--- src/rtl/risc_v_mike_pkg.sv ---
// Shared definitions for the mike MMIO GPIO block: register offsets, window base, decode helper.
package risc_v_mike_pkg;

  localparam logic [31:0] MMIO_GPIO_BASE     = 32'hFFFF_0000;
  localparam int unsigned MMIO_GPIO_NUM_REGS = 8;

  typedef enum logic [4:0] {
    RegOut0     = 5'h00,
    RegOut1     = 5'h04,
    RegIn0      = 5'h08,
    RegIn1      = 5'h0C,
    RegEdgeStat = 5'h10,
    RegEdgeMask = 5'h14,
    RegOut0Set  = 5'h18,
    RegOut0Clr  = 5'h1C
  } t_mmio_gpio_reg;

  // Every word-aligned offset inside the 32-byte window is mapped.
  function automatic logic mmio_addr_hit(input logic [31:0] addr, input logic [26:0] base_hi);
    return (addr[31:5] == base_hi) && (addr[1:0] == 2'b00);
  endfunction

endpackage

--- src/rtl/risc_v_mike_sync_edge.sv ---
// Multi-flop input synchronizer with a one-cycle rising-edge pulse per bit.
module risc_v_mike_sync_edge #(
  parameter int unsigned SYNC_STAGES = 2,
  parameter int unsigned WIDTH       = 32
) (
  input  logic             clk_i,
  input  logic             rst_i,
  input  logic [WIDTH-1:0] data_i,
  output logic [WIDTH-1:0] sync_o,
  output logic [WIDTH-1:0] rise_o
);

  if (SYNC_STAGES < 2 || SYNC_STAGES > 3) begin : g_bad_stages
    $error("SYNC_STAGES must be 2 or 3");
  end

  logic [WIDTH-1:0] stage_q [SYNC_STAGES];
  logic [WIDTH-1:0] sync_prev_q;

  always_ff @(posedge clk_i) begin
    if (rst_i) begin
      for (int i = 0; i < SYNC_STAGES; i++) stage_q[i] <= '0;
      sync_prev_q <= '0;
    end else begin
      stage_q[0] <= data_i;
      for (int i = 1; i < SYNC_STAGES; i++) stage_q[i] <= stage_q[i-1];
      sync_prev_q <= stage_q[SYNC_STAGES-1];
    end
  end

  assign sync_o = stage_q[SYNC_STAGES-1];
  assign rise_o = sync_o & ~sync_prev_q;

endmodule

--- src/rtl/risc_v_mike_mmio_gpio.sv ---
// MMIO GPIO responder: two output words, two synchronized input words, rising-edge capture and IRQ.
module risc_v_mike_mmio_gpio
  import risc_v_mike_pkg::*;
#(
  parameter logic [31:0] MMIO_BASE   = MMIO_GPIO_BASE,
  parameter int unsigned SYNC_STAGES = 2
) (
  input  logic        clk,
  input  logic        rst,
  input  logic        mmio_wr_val,
  input  logic [31:0] mmio_wr_addr,
  input  logic [31:0] mmio_wr_data,
  input  logic        mmio_rd_val,
  input  logic [31:0] mmio_rd_addr,
  output logic [31:0] mmio_rd_data,
  output logic        mmio_rd_data_val,
  output logic        mmio_addr_error,
  input  logic [31:0] gpio_in0,
  input  logic [31:0] gpio_in1,
  output logic [31:0] gpio_out0,
  output logic [31:0] gpio_out1,
  output logic        gpio_irq
);

  logic [31:0] out0_q, out0_d, out1_q, out1_d;
  logic [31:0] stat_q, stat_d, mask_q, mask_d;
  logic [31:0] rd_data_q, rd_word;
  logic        rd_data_val_q, addr_error_q, irq_q;
  logic [31:0] in0_sync, in0_rise, in1_sync, in1_rise_unused;
  logic        wr_hit, rd_hit, wr_en;
  logic [31:0] w1c;

  t_mmio_gpio_reg wr_reg, rd_reg;

  risc_v_mike_sync_edge #(.SYNC_STAGES(SYNC_STAGES), .WIDTH(32)) u_sync_in0 (
    .clk_i  (clk),
    .rst_i  (rst),
    .data_i (gpio_in0),
    .sync_o (in0_sync),
    .rise_o (in0_rise)
  );

  risc_v_mike_sync_edge #(.SYNC_STAGES(SYNC_STAGES), .WIDTH(32)) u_sync_in1 (
    .clk_i  (clk),
    .rst_i  (rst),
    .data_i (gpio_in1),
    .sync_o (in1_sync),
    .rise_o (in1_rise_unused)
  );

  assign wr_hit = mmio_addr_hit(mmio_wr_addr, MMIO_BASE[31:5]);
  assign rd_hit = mmio_addr_hit(mmio_rd_addr, MMIO_BASE[31:5]);
  assign wr_en  = mmio_wr_val && wr_hit;
  assign wr_reg = t_mmio_gpio_reg'(mmio_wr_addr[4:0]);
  assign rd_reg = t_mmio_gpio_reg'(mmio_rd_addr[4:0]);

  always_comb begin
    out0_d = out0_q;
    out1_d = out1_q;
    mask_d = mask_q;
    w1c    = '0;
    if (wr_en) begin
      case (wr_reg)
        RegOut0:     out0_d = mmio_wr_data;
        RegOut1:     out1_d = mmio_wr_data;
        RegEdgeStat: w1c    = mmio_wr_data;
        RegEdgeMask: mask_d = mmio_wr_data;
        RegOut0Set:  out0_d = out0_q | mmio_wr_data;
        RegOut0Clr:  out0_d = out0_q & ~mmio_wr_data;
        default:     ;
      endcase
    end
    // A fresh edge overrides a same-cycle clear of that bit.
    stat_d = (stat_q & ~w1c) | in0_rise;
  end

  // Read mux sees pre-write state, giving read-old on a rd/wr collision.
  always_comb begin
    rd_word = '0;
    if (rd_hit) begin
      case (rd_reg)
        RegOut0:     rd_word = out0_q;
        RegOut1:     rd_word = out1_q;
        RegIn0:      rd_word = in0_sync;
        RegIn1:      rd_word = in1_sync;
        RegEdgeStat: rd_word = stat_q;
        RegEdgeMask: rd_word = mask_q;
        default:     rd_word = '0;
      endcase
    end
  end

  always_ff @(posedge clk) begin
    if (rst) begin
      out0_q        <= '0;
      out1_q        <= '0;
      stat_q        <= '0;
      mask_q        <= '0;
      rd_data_q     <= '0;
      rd_data_val_q <= 1'b0;
      addr_error_q  <= 1'b0;
      irq_q         <= 1'b0;
    end else begin
      out0_q        <= out0_d;
      out1_q        <= out1_d;
      stat_q        <= stat_d;
      mask_q        <= mask_d;
      rd_data_val_q <= mmio_rd_val;
      if (mmio_rd_val) rd_data_q <= rd_word;
      addr_error_q  <= (mmio_wr_val && !wr_hit) || (mmio_rd_val && !rd_hit);
      irq_q         <= |(stat_d & mask_d);
    end
  end

  // Suppress a response whose cycle coincides with reset.
  assign mmio_rd_data_val = rd_data_val_q & ~rst;
  assign mmio_rd_data     = rd_data_q;
  assign mmio_addr_error  = addr_error_q;
  assign gpio_out0        = out0_q;
  assign gpio_out1        = out1_q;
  assign gpio_irq         = irq_q;

endmodule
--- config.mk ---
export PLATFORM = asap7
export DESIGN_NAME = risc_v_mike_mmio_gpio
export DESIGN_NICKNAME = d
export VERILOG_FILES = /design/src/rtl/risc_v_mike_pkg.sv /design/src/rtl/risc_v_mike_sync_edge.sv /design/src/rtl/risc_v_mike_mmio_gpio.sv
export SDC_FILE = /design/constraint.sdc
export NUM_CORES = 1
export LEC_CHECK = 0
export BUFFER_PORTS_ARGS = -buffer_cell BUFx4_ASAP7_75t_R
export CAP_MARGIN = 10
export CELL_PAD_IN_SITES_DETAIL_PLACEMENT = 1
export CELL_PAD_IN_SITES_GLOBAL_PLACEMENT = 2
export CORE_AREA = 3 3 27.7 27.9
export CORNER = BC
export CTS_CLUSTER_DIAMETER = 5
export DETAILED_ROUTE_END_ITERATION = 10
export DIE_AREA = 0 0 30.7 30.9
export PLACE_DENSITY = 0.9
export SYNTH_ARGS = -nofsm -noshare
export SYNTH_HDL_FRONTEND = slang
export SYNTH_HIERARCHICAL = 1
export SYNTH_MINIMUM_KEEP_SIZE = 0
export SYNTH_SLANG_ARGS = --single-unit
--- constraint.sdc ---
# times in ps, capacitances in fF
create_clock -name clk -period 329 [get_ports clk]
set_clock_uncertainty 15 [all_clocks]
set_input_delay 32.9 -clock clk [delete_from_list [all_inputs] [get_ports clk]]
set_output_delay 32.9 -clock clk [all_outputs]
set_load 3 [all_outputs]
==> run summary, run 1 <==
status: finished clean
Skew-Pair Late Insertion Delay: 73 ps
post-CTS setup buffer count: 0
pin slew with the least headroom to its limit: 185.4 ps
Post-DP HPWL: 4.654 mm
CP Data Arrival Time: 301 ps
diode count: 0
Tcrit/Tclk final: 78.54%
# setup viols final: 0
Yosys warnings: 34
Cell Pwr Density: 15020 nW/µm²
Synth Net Count: 1741
max_cap viols: 0
M4 wire length: 762 µm
total routed wirelength: 6.369 mm
Core Rows: 91
Worst-path clk slew: 9 ps
Worst VDD drop: 5339 µV
Highest Clock Rate: 3.870 GHz
Critical Path Sink Type: flip-flop
cell area after layout: 278.6 µm²
fraction of layout cells with a size suffix above 1: 57.49%
nets: 2249
largest net degree at the start of global routing: 64
setup_tns: 0 ps
# IOs: 263
post-CTS sizing: 0
First-pass DRT Iterations: 4
final RePlAce weighted congestion: 0.5922
H-tree Lvls: 2
Die Y: 30.90 µm
GRT Util Overall: 7.916%
most common cell after layout, fill and taps aside: BUFx2
PortBufs: 262
Avg Vias per Cell: 6.746
synthesized area per cell: 0.1346 µm²
drt drc: 0
HP Start: mmio_wr_addr[4]
vias in the first global route: 15006
Max-slew headroom: 42.08%
Synth Cell Area: 212.2 µm²
gr ovfl total: 0
Layout area overhead: 31.25%
crit-path max FO: 31
core area: 605.0 µm²
# clock sinks: 323
placed instance area: 233.3 µm²
Final Hold Viols: 0
Mapped Cells: 1577
CTS tree: done
unrepaired setup endpoints after global routing: no
Tightest Hold Check Type: in -> reg
average routed wire per standard cell: 2.770 µm
CP startpoint: mmio_wr_addr[10]
M3 Routed Length: 2.864 mm
most frequent cells in the layout: BUFx2 (334), DFFHQNx1 (323), BUFx4 (261), INVx1 (205), AND2x2 (197)
hold_ws: 4.371 ps
dpl cells: 1891
die width: 30.70 µm
Iteration-0 DRC Markers: 270
Critical Path Source Type: input pin
Die Area: 948.6 µm²
final number of max-transition violations: 0
TritonCTS Buffers: 41
Final ANT Viol Nets: 0
Tmin final: 258.4 ps
Vias: 15510
Root Buffer: BUFx8
Initial Util: 35.08%
Critical Setup Path Class: in -> reg
worst-case clock buffer depth: 3
# fillers: 3753
Non-Filler Instances: 2299
CTS hold repair buffers: 333
routed length on M2: 2.423 mm
worst endpoint required time: 372 ps
total power: 0.004184 W
reg2reg start: u_sync_in0/stage_q[0][41]$_SDFF_PP0_
Leak: 189.1 nW
first-pass GRT wire length: 9.313 mm
==> final cells by class <==
cell class	instances	area, µm²	area share [%]
clock buffer	60	16.99	6.098
multi-input combinational	886	94.57	33.95
clock inverter	15	4.010	1.439
sequential	323	94.19	33.81
inverter	208	9.156	3.287
timing repair buffer	625	54.35	19.51
tap	182	5.307	1.905
==> stage by stage <==
step                util (%)  setup slack, ps
floorplan                  -            36.35
global placement       38.56            3.734
detailed placement     38.56            4.264
CTS                    46.04            80.31
global route           46.04            73.03
finish                 46.04            70.62
==> flip-flops by register name, indices dropped and copies added, names as in the netlist, 32 cells and up <==
| name | cells |
|---|---|
| u_sync_in0/stage_q | 64 |
| u_sync_in1/stage_q | 64 |
| gpio_out0 | 32 |
| gpio_out1 | 32 |
| mask_q | 32 |
| mmio_rd_data | 32 |
| stat_q | 32 |
| u_sync_in0/sync_prev_q | 32 |
==> metal layers <==
| layer | vias up | share of wire [%] | GRT usage, % |
|---|---|---|---|
| M1 | 6069 | - | - |
| M5 | 0 | 5.0 | 2.594 |
| M3 | 850 | 45 | 15.20 |
| M6 | 0 | 0 | 0 |
| M2 | 8395 | 38 | 17.33 |
| M7 | - | 0 | 0 |
| M4 | 196 | 12 | 3.578 |
==> worst paths after layout <==
check / to / slack [ps] / depth (start not counted)
setup / recovery: gpio_irq$_SDFF_PP0_ / 71 / 11
hold / removal: gpio_out1[13]$_SDFFE_PP0P_ / 4 / 4
setup reg to reg: gpio_irq$_SDFF_PP0_ / 86 / 9
hold reg to reg: u_sync_in1/stage_q[0][44]$_SDFF_PP0_ / 18 / 1
==> report_power, final <==
part | internal (W) | switching, W
clock | 0.00150 | 0.000784
combinational | 0.000195 | 0.000154
sequential | 0.00152 | 0.0000283
==> critical path, stage by stage <==
cell,delay (ps)
BUFx4,16
OR3x1,20
OR5x1,41
OR5x2,47
BUFx6f,26
BUFx3,25
NAND2x1,11
OA211x2,21
OR4x1,14
OR4x1,15
OA31x2,19
(Power assumes the default switching activity.)
==> inputs of run 2 (changes only) <==
--- a/config.mk
+++ b/config.mk
@@ -9,12 +9,12 @@
 export CAP_MARGIN = 10
 export CELL_PAD_IN_SITES_DETAIL_PLACEMENT = 1
 export CELL_PAD_IN_SITES_GLOBAL_PLACEMENT = 2
-export CORE_AREA = 3 3 27.7 27.9
+export CORE_AREA = 3 3 28.8 29
 export CORNER = BC
 export CTS_CLUSTER_DIAMETER = 5
 export DETAILED_ROUTE_END_ITERATION = 10
-export DIE_AREA = 0 0 30.7 30.9
-export PLACE_DENSITY = 0.9
+export DIE_AREA = 0 0 31.8 32
+export PLACE_DENSITY = 0.87
 export SYNTH_ARGS = -nofsm -noshare
 export SYNTH_HDL_FRONTEND = slang
 export SYNTH_HIERARCHICAL = 1
==> constraint.sdc (replaced) <==
# times in ps, capacitances in fF
create_clock -name clk -period 235 [get_ports clk]
set_clock_uncertainty 15 [all_clocks]
set_input_delay 23.5 -clock clk [delete_from_list [all_inputs] [get_ports clk]]
set_output_delay 23.5 -clock clk [all_outputs]
set_load 3 [all_outputs]
==> run 2 against run 1 <==
  * The run now ends with setup timing unresolved
  * Critical endpoint unchanged
  * Critical path depth down 1
  * Wire length up 4.0%
  * Cell count up 12%
  * Sequential power up 40%
  * Worst setup slack worse by 74 ps
==> run summary, run 2 (synthesized netlist as in run 1, its figures left out) <==
core area: 660.7 µm²
first-pass GRT wire length: 9.528 mm
max incr delay on CP: 47 ps
Vias: 16332
switching share of power: 24.96%
Skew-Pair Late Insertion Delay: 73 ps
slack of the critical path: -3.323 ps
Final Core Density: 45.55%
First-pass DRT Iterations: 6
# IOs: 263
crit-path most repeated cell: OR4x1
GRT Util Overall: 7.515%
die width: 31.80 µm
crit-path max FO: 8
drt drc: 0
hold_ws: 3.357 ps
most common cell after layout, fill and taps aside: BUFx2
unrepaired setup endpoints after global routing: yes
Worst-path clk slew: 10 ps
Die Y: 32 µm
Max-slew headroom: 63.14%
Top Registers: u_sync_in0/stage_q: 64 flops, u_sync_in1/stage_q: 64 flops
PortBufs: 262
vias in the first global route: 15847
largest net degree at the start of global routing: 65
Cell Chain, Critical Path: BUFx4f > OR3x1 > OR5x1 > OR5x2 > BUFx6f > OA21x2 > OA211x2 > OR4x1 > OR4x1 > OA31x2
M3 Routed Length: 2.971 mm
Non-Filler Instances: 2574
cell area after layout: 301.0 µm²
Tmin final: 238.3 ps
Critical Path Sink Type: flip-flop
Cell Pwr Density: 19110 nW/µm²
Core Rows: 95
Critical Path Source Type: input pin
buffer and inverter count on the worst path: 2
M2 Use GR: 17.03%
Root Buffer: BUFx8
crit-path leading delay family: simple AND/OR/NAND/NOR gates
Highest Clock Rate: 4.196 GHz
P_int: 0.004317 W
M4 wire length: 747 µm
GR peak layer: M2
Final Hold Viols: 0
nets: 2468
status: finished, violations left
Iteration-0 DRC Markers: 267
total routed wirelength: 6.623 mm
GRT M4 Usage: 3.161%
Comb power frac: 9.6%
worst-case clock buffer depth: 3
TritonCTS Buffers: 40
final RePlAce weighted congestion: 0.5679
gr ovfl total: 0
Initial Util: 32.12%
fraction of layout cells with a size suffix above 1: 62.93%
pin slew with the least headroom to its limit: 118.0 ps
dpl cells: 2011
final number of max-transition violations: 0
Layout area overhead: 41.81%
CP Data Arrival Time: 287 ps
Tightest Hold Check Type: in -> reg
GR Layer Usage M3: 14.18%
CTS tree: done
Final ANT Viol Nets: 0
max_cap viols: 0
average routed wire per standard cell: 2.573 µm
# clock sinks: 323
Avg Vias per Cell: 6.345
CP max-delay cell: OR5x2
Die Area: 1018 µm²
Worst VDD drop: 7191 µV
Tcrit/Tclk final: 101.4%
routed length on M2: 2.609 mm
H-tree Lvls: 2
most frequent cells in the layout: BUFx2 (456), DFFHQNx1 (323), BUFx4 (254), INVx1 (201), AND2x2 (197)
Net Switching: 0.001436 W
# setup viols final: 1
# fillers: 4109
diode count: 0
failing checks: setup timing
clock power share: 52.7%
worst endpoint required time: 284 ps
Post-DP HPWL: 4.855 mm
Leak: 214.1 nW
placed instance area: 243.9 µm²
Critical Setup Path Class: in -> reg
Sequential Power Share: 37.7%
[run 2: layout make-up]
class / instances / area [µm²] / share of cell area [%]
Multi-Input combinational cell: 886 / 96.36 / 32.02
Sequential cell: 323 / 94.19 / 31.29
Timing Repair Buffer: 845 / 74.85 / 24.87
Clock buffer: 48 / 14.52 / 4.825
Inverter: 208 / 9.258 / 3.076
Tap cell: 238 / 6.940 / 2.306
Clock inverter: 26 / 4.855 / 1.613
[run 2: stage by stage]
step                      setup slack (ps)  TNS, ps  power (W)
final                               -3.323   -3.323   0.005753
after global routing                -3.832   -3.832   0.005868
after global placement              -76.75    -2934   0.002602
after detailed placement            -78.16    -3199   0.002607
after CTS                           0.3507        0   0.005756
after floorplan                     -43.73   -232.6   0.002478
[run 2: path summary, 6_finish.rpt]
check | from | to | slack, ps | cells after the start
worst min-delay path | gpio_in1[15] | u_sync_in1/stage_q[0][15]$_SDFF_PP0_ | 3 | 6
worst min register to register | u_sync_in1/stage_q[0][12]$_SDFF_PP0_ | u_sync_in1/stage_q[0][44]$_SDFF_PP0_ | 17 | 1
worst max register to register | u_sync_in0/stage_q[0][58]$_SDFF_PP0_ | gpio_irq$_SDFF_PP0_ | 5 | 9
worst max-delay path | mmio_wr_addr[12] | gpio_irq$_SDFF_PP0_ | -3 | 10
[run 2: power by group through the flow]
| stage | clock network (W) | registers (W) | logic, W |
|---|---|---|---|
| 2_1_floorplan | 0 | 0.00222 | 0.000255 |
| 3_3_place_gp | 0 | 0.00223 | 0.000377 |
| 3_5_place_dp | 0 | 0.00223 | 0.000380 |
| 4_1_cts | 0.00305 | 0.00217 | 0.000534 |
| 5_1_grt | 0.00312 | 0.00217 | 0.000577 |
| 6_report | 0.00303 | 0.00217 | 0.000553 |
[run 2: timing repair]
action                                  CTS  global route
hold buffers                            422            34
setup buffers                            13            15
gates resized for setup                  29            10
endpoints found under the setup margin    1             1
hold endpoints to repair                298            19
pin swaps                                11            12
cloned                                    5             0
[run 2: per-layer routing]
layer | part of all wire (%) | vias up
M7 | 0 | -
M5 | 4.5 | 0
M6 | 0 | 0
M2 | 39 | 8748
M1 | - | 6507
M4 | 11 | 207
M3 | 45 | 870
[run 2: worst reg2reg max path: cells and delay by family, from the launching register on]
kind,cells,stage delay [ps]
AND/OR/NAND/NOR,4,83
AO/OA/AOI/OAI,3,63
flip-flops,1,40
buffers and inverters,2,22
==> inputs of run 3 (changes only) <==
--- a/config.mk
+++ b/config.mk
@@ -14,7 +14,7 @@
 export CTS_CLUSTER_DIAMETER = 5
 export DETAILED_ROUTE_END_ITERATION = 10
 export DIE_AREA = 0 0 31.8 32
-export PLACE_DENSITY = 0.87
+export PLACE_DENSITY_LB_ADDON = 0.1
 export SYNTH_ARGS = -nofsm -noshare
 export SYNTH_HDL_FRONTEND = slang
 export SYNTH_HIERARCHICAL = 1
==> run 3 against run 2 <==
  * The flow still finishes with violations (setup timing)
  * Cell area increased by 0.41%
  * First-iteration DRC count is 1.1% lower
  * Register-to-register slack lost 2 ps
  * Fmax up 0.69%
  * Critical path depth stayed put
  * Clock power is 24% higher
  * Sequential cell count unchanged
  * Power up 12%
  * Critical path type unchanged
  * Critical endpoint unchanged
==> run summary, run 3 (synthesized netlist as in run 1, its figures left out) <==
CP Data Arrival Time: 287 ps
fraction of layout cells with a size suffix above 1: 63.16%
worst-case clock buffer depth: 3
Post-DP HPWL: 4.902 mm
Die Y: 32 µm
Vias: 16143
nets: 2468
GR Layer Usage M3: 13.11%
Core Rows: 95
PortBufs: 262
M3 Routed Length: 2.712 mm
core area: 660.7 µm²
Avg Vias per Cell: 6.250
Iteration-0 DRC Markers: 264
vias in the first global route: 15454
Critical Path Sink Type: flip-flop
gr ovfl total: 0
most common cell after layout, fill and taps aside: BUFx2
Max-slew headroom: 57.90%
Leak: 212.0 nW
Initial Util: 32.12%
status: finished, violations left
first-pass GRT wire length: 9.730 mm
First-pass DRT Iterations: 5
Final Hold Viols: 0
Root Buffer: BUFx8
slack of the critical path: -1.692 ps
die width: 31.80 µm
drt drc: 0
Skew-Pair Late Insertion Delay: 77 ps
M2 Use GR: 19.07%
Layout area overhead: 42.39%
CTS tree: done
largest net degree at the start of global routing: 90
Tmin final: 236.7 ps
final RePlAce weighted congestion: 0.5529
total routed wirelength: 6.742 mm
final number of max-transition violations: 0
GR peak layer: M2
unrepaired setup endpoints after global routing: yes
# clock sinks: 323
Die Area: 1018 µm²
average routed wire per standard cell: 2.610 µm
Worst VDD drop: 8039 µV
failing checks: setup timing
GRT M4 Usage: 4.054%
Final Core Density: 45.74%
diode count: 0
TritonCTS Buffers: 50
Tcrit/Tclk final: 100.7%
GRT Util Overall: 7.740%
setup_tns: -1.692 ps
routed length on M2: 3.010 mm
worst endpoint required time: 285 ps
most frequent cells in the layout: BUFx2 (466), DFFHQNx1 (323), BUFx4 (254), AND2x2 (197), INVx1 (197)
M4 wire length: 765 µm
Tightest Hold Check Type: in -> reg
Highest Clock Rate: 4.225 GHz
# setup viols final: 1
H-tree Lvls: 2
# fillers: 4223
# IOs: 263
max_cap viols: 0
Cell Pwr Density: 21400 nW/µm²
Critical Setup Path Class: in -> reg
Worst-path clk slew: 9 ps
Top Registers: u_sync_in0/stage_q: 64 flops, u_sync_in1/stage_q: 64 flops
pin slew with the least headroom to its limit: 134.7 ps
Critical Path Source Type: input pin
crit-path max FO: 5
Final ANT Viol Nets: 0
-- run 3: stage by stage --
step / instance area, µm² / instances / setup WS, ps / hold slack [ps] / power, W
floorplan: 215.4 / 1577 / -43.73 / 10.65 / 0.002478
global placement: 243.3 / 2016 / -80.83 / 19.07 / 0.002605
detailed placement: 243.3 / 2016 / -80.03 / 19.17 / 0.002607
CTS: 298.8 / 2540 / 0.1999 / -18.33 / 0.006484
global route: 302.2 / 2583 / -1.185 / 2.132 / 0.006612
finish: 302.2 / 2583 / -1.692 / 3.350 / 0.006468
-- run 3: layout make-up --
class | count | area, µm² | area share [%]
clock buffer | 72 | 20.86 | 6.904
multi-input combinational | 886 | 96.24 | 31.85
inverter | 208 | 9.317 | 3.083
tap | 238 | 6.940 | 2.297
clock inverter | 21 | 2.901 | 0.9601
timing repair buffer | 835 | 71.75 | 23.74
sequential | 323 | 94.19 | 31.17
-- run 3: routing by layer --
layer	vias to the layer above	share of wire, %
M1	6516	-
M2	8733	45
M3	715	40
M4	179	11
M5	0	3.8
M6	0	0
M7	-	0
-- run 3: critical path, cell delays in order --
cell and delay [ps]:
BUFx6f 9, OR3x1 20, OR5x1 32, OR5x2 50
BUFx6f 22, OA21x2 18, OA211x2 28, OR4x1 30
OR4x1 27, OA31x2 17
-- run 3: path summary, 6_finish.rpt --
kind	cells after the start	endpoint	startpoint	slack [ps]
min	5	mask_q[28]$_SDFF_PP0_	mmio_wr_data[28]	3
max	10	gpio_irq$_SDFF_PP0_	mmio_wr_addr[12]	-2
max reg2reg	9	gpio_irq$_SDFF_PP0_	u_sync_in0/stage_q[0][44]$_SDFF_PP0_	3
min reg2reg	1	u_sync_in1/stage_q[0][63]$_SDFF_PP0_	u_sync_in1/stage_q[0][31]$_SDFF_PP0_	16
-- run 3: power breakdown --
part           switching (W)  leakage (nW)  internal (W)  total (W)
Combinational       0.000229           137      0.000318   0.000547
Sequential         0.0000376          52.7       0.00214    0.00217
Clock                0.00117          22.5       0.00257    0.00375
-- run 3: what timing repair did --
action / in CTS / in global routing
hold endpoints to repair: 322 / 20
pin swaps: 12 / 5
hold buffers: 424 / 41
gates cloned: 2 / 0
setup endpoints to repair: 1 / 2
setup buffers: 5 / 2
gates resized for setup: 16 / 10
